`config.mk`:
```
export PLATFORM = ihp-sg13g2
export DESIGN_NAME = ex_wb_stage
export DESIGN_NICKNAME = d
export VERILOG_FILES = /design/src/rtl/core_pkg.sv /design/src/rtl/fwd_unit.sv /design/src/rtl/ex_wb_stage.sv
export SDC_FILE = /design/constraint.sdc
export NUM_CORES = 1
export LEC_CHECK = 0
export BUFFER_PORTS_ARGS = -buffer_cell sg13g2_buf_4
export CORE_AREA = 20 20 111 114
export DETAILED_ROUTE_END_ITERATION = 8
export DIE_AREA = 0 0 131 134
export PLACE_DENSITY = 0.79
export SLEW_MARGIN = 0
export SYNTH_ARGS = -nofsm -noshare
export SYNTH_HDL_FRONTEND = slang
export SYNTH_HIERARCHICAL = 1
export SYNTH_SLANG_ARGS = --single-unit
export TNS_END_PERCENT = 1
```
`constraint.sdc`:
```
create_clock -name Clk -period 5.6 [get_ports Clk]
set_input_delay 0.84 -clock Clk [delete_from_list [all_inputs] [get_ports Clk]]
set_output_delay 0.84 -clock Clk [all_outputs]
set_load 0.02 [all_outputs]
```
`src/rtl/core_pkg.sv`:
```
// Shared widths and ALU opcodes for the 8-bit, 8-register pipelined core.
// No logic, so no latency or backpressure of its own.
package core_pkg;
    localparam int DATA_W     = 8;
    localparam int REG_ADDR_W = 3;
    localparam logic ALU_ADD  = 1'b1;
    localparam logic ALU_MOV  = 1'b0;
endpackage

```
`src/rtl/fwd_unit.sv`:
```
// EX/WB -> EX bypass detect: flags source operands written by the instruction in EX/WB.
// Purely combinational, zero latency; has no flow control of its own.
module fwd_unit #(
    parameter int REG_ADDR_W = 3
) (
    input  logic                  wb_regwrite_i,
    input  logic [REG_ADDR_W-1:0] wb_reg_num_i,
    input  logic [REG_ADDR_W-1:0] rd_num1_i,
    input  logic [REG_ADDR_W-1:0] rd_num2_i,
    output logic                  fwd_a_o,
    output logic                  fwd_b_o
);
    // Register 0 is an ordinary register here, so no zero-register exclusion.
    assign fwd_a_o = wb_regwrite_i && (wb_reg_num_i == rd_num1_i);
    assign fwd_b_o = wb_regwrite_i && (wb_reg_num_i == rd_num2_i);
endmodule

```
`src/rtl/ex_wb_stage.sv`:
```
// Execute stage (ADD/MOV with EX/WB forwarding) plus EX/WB register and retire counter.
// Latency 1 cycle; Stall holds the register and counter, Flush inserts a bubble and wins over Stall.
module ex_wb_stage #(
    parameter int DATA_W     = core_pkg::DATA_W,
    parameter int REG_ADDR_W = core_pkg::REG_ADDR_W,
    parameter int CNT_W      = 16
) (
    input  logic                  Clk,
    input  logic                  Reset,
    input  logic                  Stall,
    input  logic                  Flush,
    input  logic                  ID_EX_RegWrite,
    input  logic                  ID_EX_ALU_Ctrl,
    input  logic [DATA_W-1:0]     ID_EX_Data1,
    input  logic [DATA_W-1:0]     ID_EX_Data2,
    input  logic [REG_ADDR_W-1:0] ID_EX_Write_Reg_Num,
    input  logic [REG_ADDR_W-1:0] ID_EX_Read_Reg_Num1,
    input  logic [REG_ADDR_W-1:0] ID_EX_Read_Reg_Num2,
    output logic                  EX_WB_RegWrite,
    output logic [DATA_W-1:0]     EX_WB_Write_Data,
    output logic [REG_ADDR_W-1:0] EX_WB_Write_Reg_Num,
    output logic                  EX_WB_Carry,
    output logic                  EX_WB_Zero,
    output logic                  Fwd_A,
    output logic                  Fwd_B,
    output logic [CNT_W-1:0]      Retire_Count
);
    import core_pkg::*;

    logic                  regwrite_q, regwrite_d;
    logic [DATA_W-1:0]     data_q, data_d;
    logic [REG_ADDR_W-1:0] reg_num_q, reg_num_d;
    logic                  carry_q, carry_d;
    logic                  zero_q, zero_d;
    logic [CNT_W-1:0]      cnt_q, cnt_d;

    logic [DATA_W-1:0]     op_a, op_b, alu_res;
    logic [DATA_W:0]       sum;
    logic                  alu_carry;

    fwd_unit #(.REG_ADDR_W(REG_ADDR_W)) u_fwd (
        .wb_regwrite_i (regwrite_q),
        .wb_reg_num_i  (reg_num_q),
        .rd_num1_i     (ID_EX_Read_Reg_Num1),
        .rd_num2_i     (ID_EX_Read_Reg_Num2),
        .fwd_a_o       (Fwd_A),
        .fwd_b_o       (Fwd_B)
    );

    assign op_a = Fwd_A ? data_q : ID_EX_Data1;
    assign op_b = Fwd_B ? data_q : ID_EX_Data2;
    assign sum  = {1'b0, op_a} + {1'b0, op_b};

    always_comb begin
        alu_res   = op_b;
        alu_carry = 1'b0;
        if (ID_EX_ALU_Ctrl == ALU_ADD) begin
            alu_res   = sum[DATA_W-1:0];
            alu_carry = sum[DATA_W];
        end
    end

    always_comb begin
        regwrite_d = regwrite_q;
        data_d     = data_q;
        reg_num_d  = reg_num_q;
        carry_d    = carry_q;
        zero_d     = zero_q;
        cnt_d      = cnt_q;
        if (Flush) begin
            regwrite_d = 1'b0;
            data_d     = '0;
            reg_num_d  = '0;
            carry_d    = 1'b0;
            zero_d     = 1'b0;
        end else if (!Stall) begin
            regwrite_d = ID_EX_RegWrite;
            data_d     = alu_res;
            reg_num_d  = ID_EX_Write_Reg_Num;
            carry_d    = alu_carry;
            zero_d     = (alu_res == '0);
            cnt_d      = cnt_q + CNT_W'(ID_EX_RegWrite);
        end
    end

    always_ff @(posedge Clk or posedge Reset) begin
        if (Reset) begin
            regwrite_q <= 1'b0;
            data_q     <= '0;
            reg_num_q  <= '0;
            carry_q    <= 1'b0;
            zero_q     <= 1'b0;
            cnt_q      <= '0;
        end else begin
            regwrite_q <= regwrite_d;
            data_q     <= data_d;
            reg_num_q  <= reg_num_d;
            carry_q    <= carry_d;
            zero_q     <= zero_d;
            cnt_q      <= cnt_d;
        end
    end

    assign EX_WB_RegWrite      = regwrite_q;
    assign EX_WB_Write_Data    = data_q;
    assign EX_WB_Write_Reg_Num = reg_num_q;
    assign EX_WB_Carry         = carry_q;
    assign EX_WB_Zero          = zero_q;
    assign Retire_Count        = cnt_q;
endmodule

```
==> impl_metrics.ini, run 1 <==
[logic_synthesis]
yosysTopAreaCell = dfrbpq_1
yosysTopAreaCellShare_pct = 36.34
synth_area_um2 = 4044
synth_flop_cell = dfrbpq_1
synth.avg_cell_area_um2 = 14.34
synth_common_cells = nand2_1 (39), dfrbpq_1 (30), xnor2_1 (26)
syn_inst = 282
synth_fp_nets = 313
synth.area.top_cells = dfrbpq_1 (36%), xnor2_1 (9.3%), nand2_1 (7.0%), a21oi_1 (4.7%), nand3_1 (4.7%)
ys_warn_count = 4
synth_seq_cells = 30
ys_seq_area_share_pct = 36.34
yosysUniqueCellTypes = 33
synth_most_common_cell = nand2_1

[worst_setup_path]
endpoint_kind = flop
worstPathCellList = buf_4, xnor2_1, and4_1, buf_1, buf_1, buf_1, buf_1, nand2b_1, nand2_1, xnor2_1, o21ai_1, nand4_1, a22oi_1, or4_2, a21oi_1, nor3_2, xnor2_1, o21ai_1
reg2reg_depth = 17
rr_endpoint = EX_WB_Zero
arrival_ns = 3.27
path_common_cell = buf_1
crit_type = input pin to flop
cp_slowest_stage_delay_ns = 0.20
r2r_setup_slack_ns = 2.85
cpMaxStageDelayCell = and4_1
crit_fanout = 8
r2r-start = EX_WB_Write_Reg_Num[0]
crit_required_ns = 5.69
crit_path_start_kind = input pin

[cells_and_area]
multi_input_area_um2 = 2332
regArea_um2 = 1470
fillers = 455
area_delta_synth_final_pct = 25.26
drive_above_1_share_pct = 22.22
antenna_cells = 0
nNetsFinal = 391

[grt]
grtUsagemetal4_pct = 0.2746
grt_max_degree = 9
antenna_found_initial = 0
grt-busiest-layer = Metal2
grtUsagemetal2_pct = 18.26
grt.total_usage_pct = 6.964
grtUsagemetal3_pct = 10.47
grt_pass1_vias = 2218
overflow = 0
grt_pass1_wl_mm = 13.80

[min_path]
hp-start = Retire_Count[15]
hp-class = flop to flop
whs_path_depth = 1
min_to = Retire_Count[15]

[clock_tree]
clk_path_buf_depth = 2
numClockSinks = 30
numCtsBuffers = 9
ctsResizeCount = 0
holdBufCountCts = 0
root_buffer = buf_4
htreeDepth = 3
cts_tree = done
clk_pin_slew_ns = 0.04
cts_post_setup_buffers_inserted = 0
clk_latency_ns = 0.21

[sta]
slew_headroom_pct = 90.09
hold_violations = 0
drv_fanout = 0
fin_skew_ns = 0.003738
fin_crit_sh_pct = 56.79
postLayoutSetupSlackWorst_ns = 2.420
fin_crit_ns = 3.180
worst_pin_slew_ns = 0.2485
setup_tns_ns = 0
grt_setup_unrepaired = no
final_max_slew_viol_count = 0
setup_viol = 0
fmax_mhz = 314.5

[route]
first_iter_violations = 89
drc = 0
drt-pass1-iter-count = 4
ant_nets = 0
routed_wirelength_mm = 8.649
via_per_inst = 5.972
via_count = 2150
drt-wirelength-per-cell_um = 24.03

[die]
coreArea_um2 = 8230
die_x_um = 131
ios = 63
start_util_pct = 49.14
row_count = 24
die_y_um = 134
dieArea_um2 = 17550
tap_cells = 0

[power]
p_leak_nw = 228.2
p_int_mw = 0.4394
power_frac_seq_pct = 59.7
comb_power_share_pct = 21.0
switching_share_pct = 21.79
powerDensity_nw_per_um2 = 111.0
p_sw_mw = 0.1225
peakVddDrop_uv = 1075
clkPwrFrac_pct = 19.3

[placement]
dp_hpwl_mm = 7.238
port_buffers = 62
gp_congestion = 0.5305
post-place-ws_ns = 2.225

[flow_run]
maxCapViolCount = 0

[status]
status = finished clean
metrics by stage:
step           utilization (%)  hold slack (ns)  std cells  power [mW]  cell area, µm²
5_1_grt                  61.55           0.2985        360      0.5843            5066
2_1_floorplan                -           0.3202        282      0.4023            4044
3_5_place_dp             59.83           0.2738        349      0.4576            4924
3_3_place_gp             59.83           0.2715        349      0.4542            4924
6_report                 61.55           0.2808        360      0.5622            5066
4_1_cts                  61.55           0.2848        360      0.5652            5066
area by class of cell:
type / instances / share of cell area, %
sequential: 30 / 29.01
inverter: 17 / 1.827
timing repair buffer: 80 / 20.34
clock inverter: 2 / 0.2149
multi-input combinational: 222 / 46.02
clock buffer: 9 / 2.579
critical path: cells and delay by family:
| family | cells | cell delay (ns) |
|---|---|---|
| and+or+nand+nor | 6 | 0.87 |
| xor gates and xnor gates | 3 | 0.30 |
| AOI/OAI and AO/OA | 4 | 0.47 |
| buffers and inverters | 5 | 0.78 |
placed cells by master, fill, tap and decap left out:
| master | synthesis | routed |
|---|---|---|
| o21ai_1 | 16 | 16 |
| and2_1 | 4 | 4 |
| buf_4 | 3 | 71 |
| nor2_1 | 10 | 10 |
| nor2_2 | 4 | 4 |
| nand3_1 | 21 | 21 |
| xor2_1 | 11 | 11 |
| nand2_1 | 39 | 39 |
| a21o_1 | 2 | 2 |
| and3_1 | 3 | 3 |
| nand2b_1 | 19 | 19 |
| a221oi_1 | 5 | 5 |
| or2_1 | 7 | 7 |
| buf_1 | 7 | 18 |
| nor3_1 | 1 | 1 |
| a21o_2 | 1 | 1 |
| inv_1 | 17 | 19 |
| or3_1 | 1 | 1 |
| dfrbpq_1 | 30 | 30 |
| a22oi_1 | 8 | 8 |
| nor4_1 | 4 | 4 |
| nor2b_1 | 1 | 1 |
| and4_1 | 3 | 3 |
| xnor2_1 | 26 | 26 |
| and3_2 | 1 | 1 |
| nand3b_1 | 1 | 1 |
| a21oi_1 | 21 | 21 |
| or4_2 | 1 | 1 |
| nand4_1 | 2 | 2 |
| nor3_2 | 2 | 2 |
| mux2_1 | 8 | 8 |
power groups by stage:
stage                     combinational (mW)  clock [mW]  sequential [mW]
after global placement                 0.116           0            0.338
final                                  0.118       0.108            0.336
after detailed placement               0.119           0            0.338
after CTS                              0.119       0.110            0.336
after global routing                   0.128       0.118            0.338
after floorplan                       0.0562           0            0.346
registers in the layout, indices dropped and copies added, names as in the netlist:
register             cells
EX_WB_Zero               1
Retire_Count            16
EX_WB_RegWrite           1
EX_WB_Carry              1
EX_WB_Write_Reg_Num      3
EX_WB_Write_Data         8
cell families (layout without fill, tap and decap cells):
logic type	Yosys count	count (layout)	share of synthesized area, %
flip-flops	30	30	36.34
buffers and inverters	30	108	6.012
XOR/XNOR	37	37	13.28
AO/OA/AOI/OAI	53	53	13.23
multiplexers	8	8	3.589
AND/OR/NAND/NOR	124	124	27.55
worst max-delay path by stage:
stage,slack (ns),to,start
after floorplan,2.88,EX_WB_Zero,ID_EX_Read_Reg_Num1[2]
after global placement,2.36,EX_WB_Zero,ID_EX_Read_Reg_Num2[2]
after detailed placement,2.22,EX_WB_Zero,ID_EX_Read_Reg_Num2[0]
after CTS,2.45,EX_WB_Zero,ID_EX_Read_Reg_Num2[0]
after global routing,2.22,EX_WB_Zero,ID_EX_Read_Reg_Num2[2]
final,2.42,EX_WB_Zero,ID_EX_Read_Reg_Num2[0]
routing by layer:
layer | vias up | wire length, µm | part of all wire (%)
Metal1 | 1142 | - | -
Metal2 | 971 | 4745 | 55
Metal3 | 35 | 3695 | 43
Metal4 | 2 | 202 | 2.3
Metal5 | - | 5 | 0.058
Note: power is estimated with default switching activity, not from simulation.
==> run 2, diff against run 1 <==
--- a/config.mk
+++ b/config.mk
@@ -9,7 +9,7 @@
 export CORE_AREA = 20 20 111 114
 export DETAILED_ROUTE_END_ITERATION = 8
 export DIE_AREA = 0 0 131 134
-export PLACE_DENSITY = 0.79
+export PLACE_DENSITY = 0.82
 export SLEW_MARGIN = 0
 export SYNTH_ARGS = -nofsm -noshare
 export SYNTH_HDL_FRONTEND = slang
==> constraint.sdc (replaced) <==
create_clock -name Clk -period 2.9 [get_ports Clk]
set_input_delay 0.435 -clock Clk [delete_from_list [all_inputs] [get_ports Clk]]
set_output_delay 0.435 -clock Clk [all_outputs]
set_load 0.02 [all_outputs]
==> run 2 against run 1 <==
Cell count is 0.56% higher. Sequential share of layout area is 0.083 points lower. Combinational power is 94% higher. Utilization is 0.18 points higher. Clock-buffer cell count stayed put. Die area stayed put. First-iteration DRC count is 64% higher.
==> impl_metrics.ini, run 2 (synthesis gave the netlist of run 1 again) <==
[status]
status = finished clean

[route]
via_per_inst = 6.055
drt-pass1-iter-count = 4
ant_nets = 0
via_count = 2192
drt-wirelength-per-cell_um = 23.98
first_iter_violations = 146
drc = 0
routed_wirelength_mm = 8.680

[worst_setup_path]
r2r-start = EX_WB_Write_Reg_Num[2]
cpMaxStageDelayCell = or4_2
crit_path_start_kind = input pin
crit_required_ns = 2.99
rr_endpoint = EX_WB_Zero
reg2reg_depth = 14
crit_fanout = 8
worstPathCellList = buf_4, xnor2_1, and4_1, buf_1, or2_1, a221oi_1, nand2b_1, a21o_2, nand4_1, a22oi_1, or4_2, and3_1, nor3_2, xnor2_1, o21ai_1
r2r_setup_slack_ns = 0.51
cp_slowest_stage_delay_ns = 0.29
endpoint_kind = flop
path_common_cell = xnor2_1
crit_type = input pin to flop
arrival_ns = 2.51

[power]
clkPwrFrac_pct = 19.4
p_sw_mw = 0.2364
peakVddDrop_uv = 5135
powerDensity_nw_per_um2 = 213.7
comb_power_share_pct = 21.1
total_power_mw = 1.085
p_int_mw = 0.8488
switching_share_pct = 21.78
power_frac_seq_pct = 59.5
p_leak_nw = 226.4

[grt]
antenna_found_initial = 0
grt_pass1_vias = 2196
grt_pass1_wl_mm = 14.10
grt_max_degree = 9
grt.total_usage_pct = 7.144
overflow = 0

[sta]
fmax_mhz = 414.0
fin_crit_ns = 2.415
fin_skew_ns = 0.005319
drv_fanout = 0
hold_violations = 0
grt_setup_unrepaired = no
setup_viol = 0
fin_crit_sh_pct = 83.29
worst_pin_slew_ns = 0.2576
setup_tns_ns = 0
slew_headroom_pct = 89.73
final_max_slew_viol_count = 0

[die]
die_y_um = 134
ios = 63
row_count = 24
die_x_um = 131
coreArea_um2 = 8230
start_util_pct = 49.14
tap_cells = 0
dieArea_um2 = 17550

[cells_and_area]
final_common_cell = buf_4
mostFrequentLayoutCells = buf_4 (71), nand2_1 (39), dfrbpq_1 (30)
largest_reg_flops = 16
antenna_cells = 0
area_delta_synth_final_pct = 25.62
nNetsFinal = 393
drive_above_1_share_pct = 22.10

[clock_tree]
numCtsBuffers = 9
cts_tree = done
numClockSinks = 30
clk_pin_slew_ns = 0.04
root_buffer = buf_4
clk_path_buf_depth = 2
holdBufCountCts = 0
ctsResizeCount = 0
cts_post_setup_buffers_inserted = 0
htreeDepth = 3
clk_latency_ns = 0.21

[flow_run]
maxCapViolCount = 0

[placement]
dp_hpwl_mm = 7.246
gp_congestion = 0.5272
port_buffers = 62

[min_path]
hp-start = Retire_Count[15]
whs_path_depth = 1
hp-class = flop to flop
min_to = Retire_Count[15]
-- run 2: cell types whose count changed in the layout (fill, tap and decap cells not counted), sizes merged --
cell	previous run	this run
buf	89	91
-- run 2: worst max path at each step --
stage                                 startpoint          to  cells after the start
after global routing      EX_WB_Write_Reg_Num[2]  EX_WB_Zero                     14
after global placement    ID_EX_Read_Reg_Num2[2]  EX_WB_Zero                     15
final                     ID_EX_Read_Reg_Num2[2]  EX_WB_Zero                     15
after CTS                 ID_EX_Read_Reg_Num2[2]  EX_WB_Zero                     15
after detailed placement  ID_EX_Read_Reg_Num2[2]  EX_WB_Zero                     15
after floorplan           ID_EX_Read_Reg_Num1[2]  EX_WB_Zero                     14
-- run 2: area by class of cell --
type                       count  area, µm²
clock inverter                 2      10.89
multi-input combinational    222       2332
inverter                      17      92.53
fill                         466       3150
clock buffer                   9      130.6
sequential                    30       1470
timing repair buffer          82       1045
-- run 2: power by group through the flow --
stage / clock, mW / sequential, mW / combinational (mW)
2_1_floorplan: 0 / 0.668 / 0.108
3_3_place_gp: 0 / 0.653 / 0.223
3_5_place_dp: 0 / 0.653 / 0.229
4_1_cts: 0.214 / 0.647 / 0.230
5_1_grt: 0.234 / 0.650 / 0.249
6_report: 0.210 / 0.646 / 0.229
-- run 2: metrics by stage --
| step | area [µm²] | setup slack, ns | std cells | hold slack [ns] | utilization, % |
|---|---|---|---|---|---|
| floorplan | 4044 | 0.5872 | 282 | 0.3202 | - |
| global placement | 4939 | 0.3297 | 351 | 0.2724 | 60.01 |
| detailed placement | 4939 | 0.2736 | 351 | 0.2756 | 60.01 |
| CTS | 5080 | 0.4967 | 362 | 0.2883 | 61.73 |
| global route | 5080 | 0.2923 | 362 | 0.3025 | 61.73 |
| finish | 5080 | 0.4845 | 362 | 0.2864 | 61.73 |
-- run 2: critical path: cells and delay by family --
kind                   cells  cell delay, ns
buffers and inverters      2            0.26
AND/OR/NAND/NOR            7            1.16
XOR/XNOR                   2            0.19
AO/OA/AOI/OAI              4            0.48
-- run 2: layer usage --
layer	wire (µm)	up-vias	track usage, %
Metal5	0	-	0
Metal4	231	0	0
Metal3	3646	46	10.17
Metal2	4802	1001	19.80
Metal1	-	1145	-
==> run 3, diff against run 2 <==
==> constraint.sdc (replaced) <==
create_clock -name Clk -period 2 [get_ports Clk]
set_input_delay 0.3 -clock Clk [delete_from_list [all_inputs] [get_ports Clk]]
set_output_delay 0.3 -clock Clk [all_outputs]
set_load 0.02 [all_outputs]
==> run 3 against run 2 <==
Flip-flop and latch count did not move. Die area stayed put. Utilization increased by 5.7 points. Clock skew rose by 0.0026 ns. Global-route usage up 0.53 points. The run now ends with negative setup slack unresolved.
==> impl_metrics.ini, run 3 (synthesis gave the netlist of run 1 again) <==
[worst_setup_path]
arrival_ns = 2.25
crit_path_start_kind = flop
r2r_setup_slack_ns = -0.16
endpoint_kind = flop
crit_type = flop to flop
crit_fanout = 6
crit_required_ns = 2.08

[die]
row_count = 24
tap_cells = 0
dieArea_um2 = 17550
die_y_um = 134
start_util_pct = 49.14
ios = 63
coreArea_um2 = 8230
die_x_um = 131

[sta]
finalHoldWorstSlack_ns = 0.2539
slew_headroom_pct = 90.77
fin_crit_ns = 2.164
drv_fanout = 0
grt_setup_unrepaired = yes
fin_crit_sh_pct = 108.2
setup_tns_ns = -0.6134
postLayoutSetupSlackWorst_ns = -0.1645
worst_pin_slew_ns = 0.2315
setup_viol = 6
final_max_slew_viol_count = 0
fin_skew_ns = 0.007930
fmax_mhz = 462.0
hold_violations = 0

[clock_tree]
cts_tree = done
numClockSinks = 30
clk_latency_ns = 0.22
htreeDepth = 3
root_buffer = buf_4
clk_pin_slew_ns = 0.04
numCtsBuffers = 9
clk_path_buf_depth = 2

[route]
drc = 0
via_per_inst = 5.835
first_iter_violations = 156
drt-wirelength-per-cell_um = 23.57
ant_nets = 0
routed_wirelength_mm = 9.689
drt-pass1-iter-count = 6
via_count = 2398

[grt]
antenna_found_initial = 0
grt_pass1_vias = 2416
grt_max_degree = 9
grt_pass1_wl_mm = 15.26
grt.total_usage_pct = 7.672
overflow = 0

[power]
powerDensity_nw_per_um2 = 292.2
p_leak_nw = 206.7
peakVddDrop_uv = 4314

[placement]
dp_hpwl_mm = 7.590
gp_congestion = 0.5255
port_buffers = 62

[cells_and_area]
area_delta_synth_final_pct = 37.19
final_common_cell = buf_4
drive_above_1_share_pct = 24.82
mostFrequentLayoutCells = buf_4 (72), buf_1 (62), nand2_1 (38)
nNetsFinal = 442
largest_reg_flops = 16
antenna_cells = 0
fillers = 420

[min_path]
hp-class = input pin to flop

[status]
violations = negative setup slack
status = complete, but fails checks

[flow_run]
maxCapViolCount = 0
==> run 3: cell count changes in the layout (fill, tap and decap cells not counted), sizes merged <==
cell	before	now
buf	91	140
==> run 3: worst paths after layout <==
check,startpoint,endpoint,cells after the start
setup / recovery,EX_WB_Write_Reg_Num[1],EX_WB_Write_Data[7],13
hold / removal,Flush,EX_WB_Write_Reg_Num[2],2
setup reg to reg,EX_WB_Write_Reg_Num[1],EX_WB_Write_Data[7],13
hold reg to reg,Retire_Count[15],Retire_Count[15],1
max in group asynchronous,Reset,Retire_Count[2],4
min in group asynchronous,Reset,Retire_Count[5],2
==> run 3: area by class of cell <==
| cell class | count | area, µm² | area share [%] |
|---|---|---|---|
| Timing Repair Buffer | 131 | 1448 | 26.10 |
| Sequential cell | 30 | 1475 | 26.59 |
| Clock inverter | 2 | 10.89 | 0.1962 |
| Multi-Input combinational cell | 222 | 2390 | 43.07 |
| Inverter | 17 | 94.35 | 1.700 |
| Clock buffer | 9 | 130.6 | 2.354 |
==> run 3: per-layer routing <==
layer / track usage, % / up-vias / wire, µm
Metal5: 0 / - / 0
Metal4: 0.1648 / 0 / 336
Metal3: 10.72 / 55 / 3912
Metal2: 21.37 / 1103 / 5441
Metal1: - / 1240 / -
==> run 3: through the flow <==
stage | cell area [µm²] | worst slack (ns) | utilization, % | total power, mW | std cells
final | 5548 | -0.1645 | 67.42 | 1.621 | 411
after global routing | 5548 | -0.3264 | 67.42 | 1.685 | 411
after CTS | 5434 | -0.1270 | 66.03 | 1.612 | 406
after detailed placement | 5224 | -0.3183 | 63.47 | 1.300 | 389
after global placement | 5224 | -0.2432 | 63.47 | 1.288 | 389
after floorplan | 4059 | -0.09463 | - | 1.127 | 282
==> run 3: critical path: stages (launching register included) <==
cell and delay [ns]:
dfrbpq_2 0.21, xnor2_1 0.09, and4_2 0.26, buf_1 0.11
mux2_1 0.18, xnor2_1 0.11, o21ai_1 0.15, nand4_1 0.22
a22oi_1 0.15, or4_2 0.15, a21oi_2 0.06, nor3_2 0.14
nand3b_1 0.12, nand3_1 0.09
==> run 3: what timing repair did <==
item                       CTS  global route
setup endpoints to repair    5             7
pin swaps                   13            14
gates resized for setup      6            14
setup buffers                6             5
hold buffers                 0             0
==> run 3: power by group <==
group          switching (mW)  internal (mW)
Sequential             0.0468          0.893
Combinational           0.176          0.193
Clock                   0.145          0.167
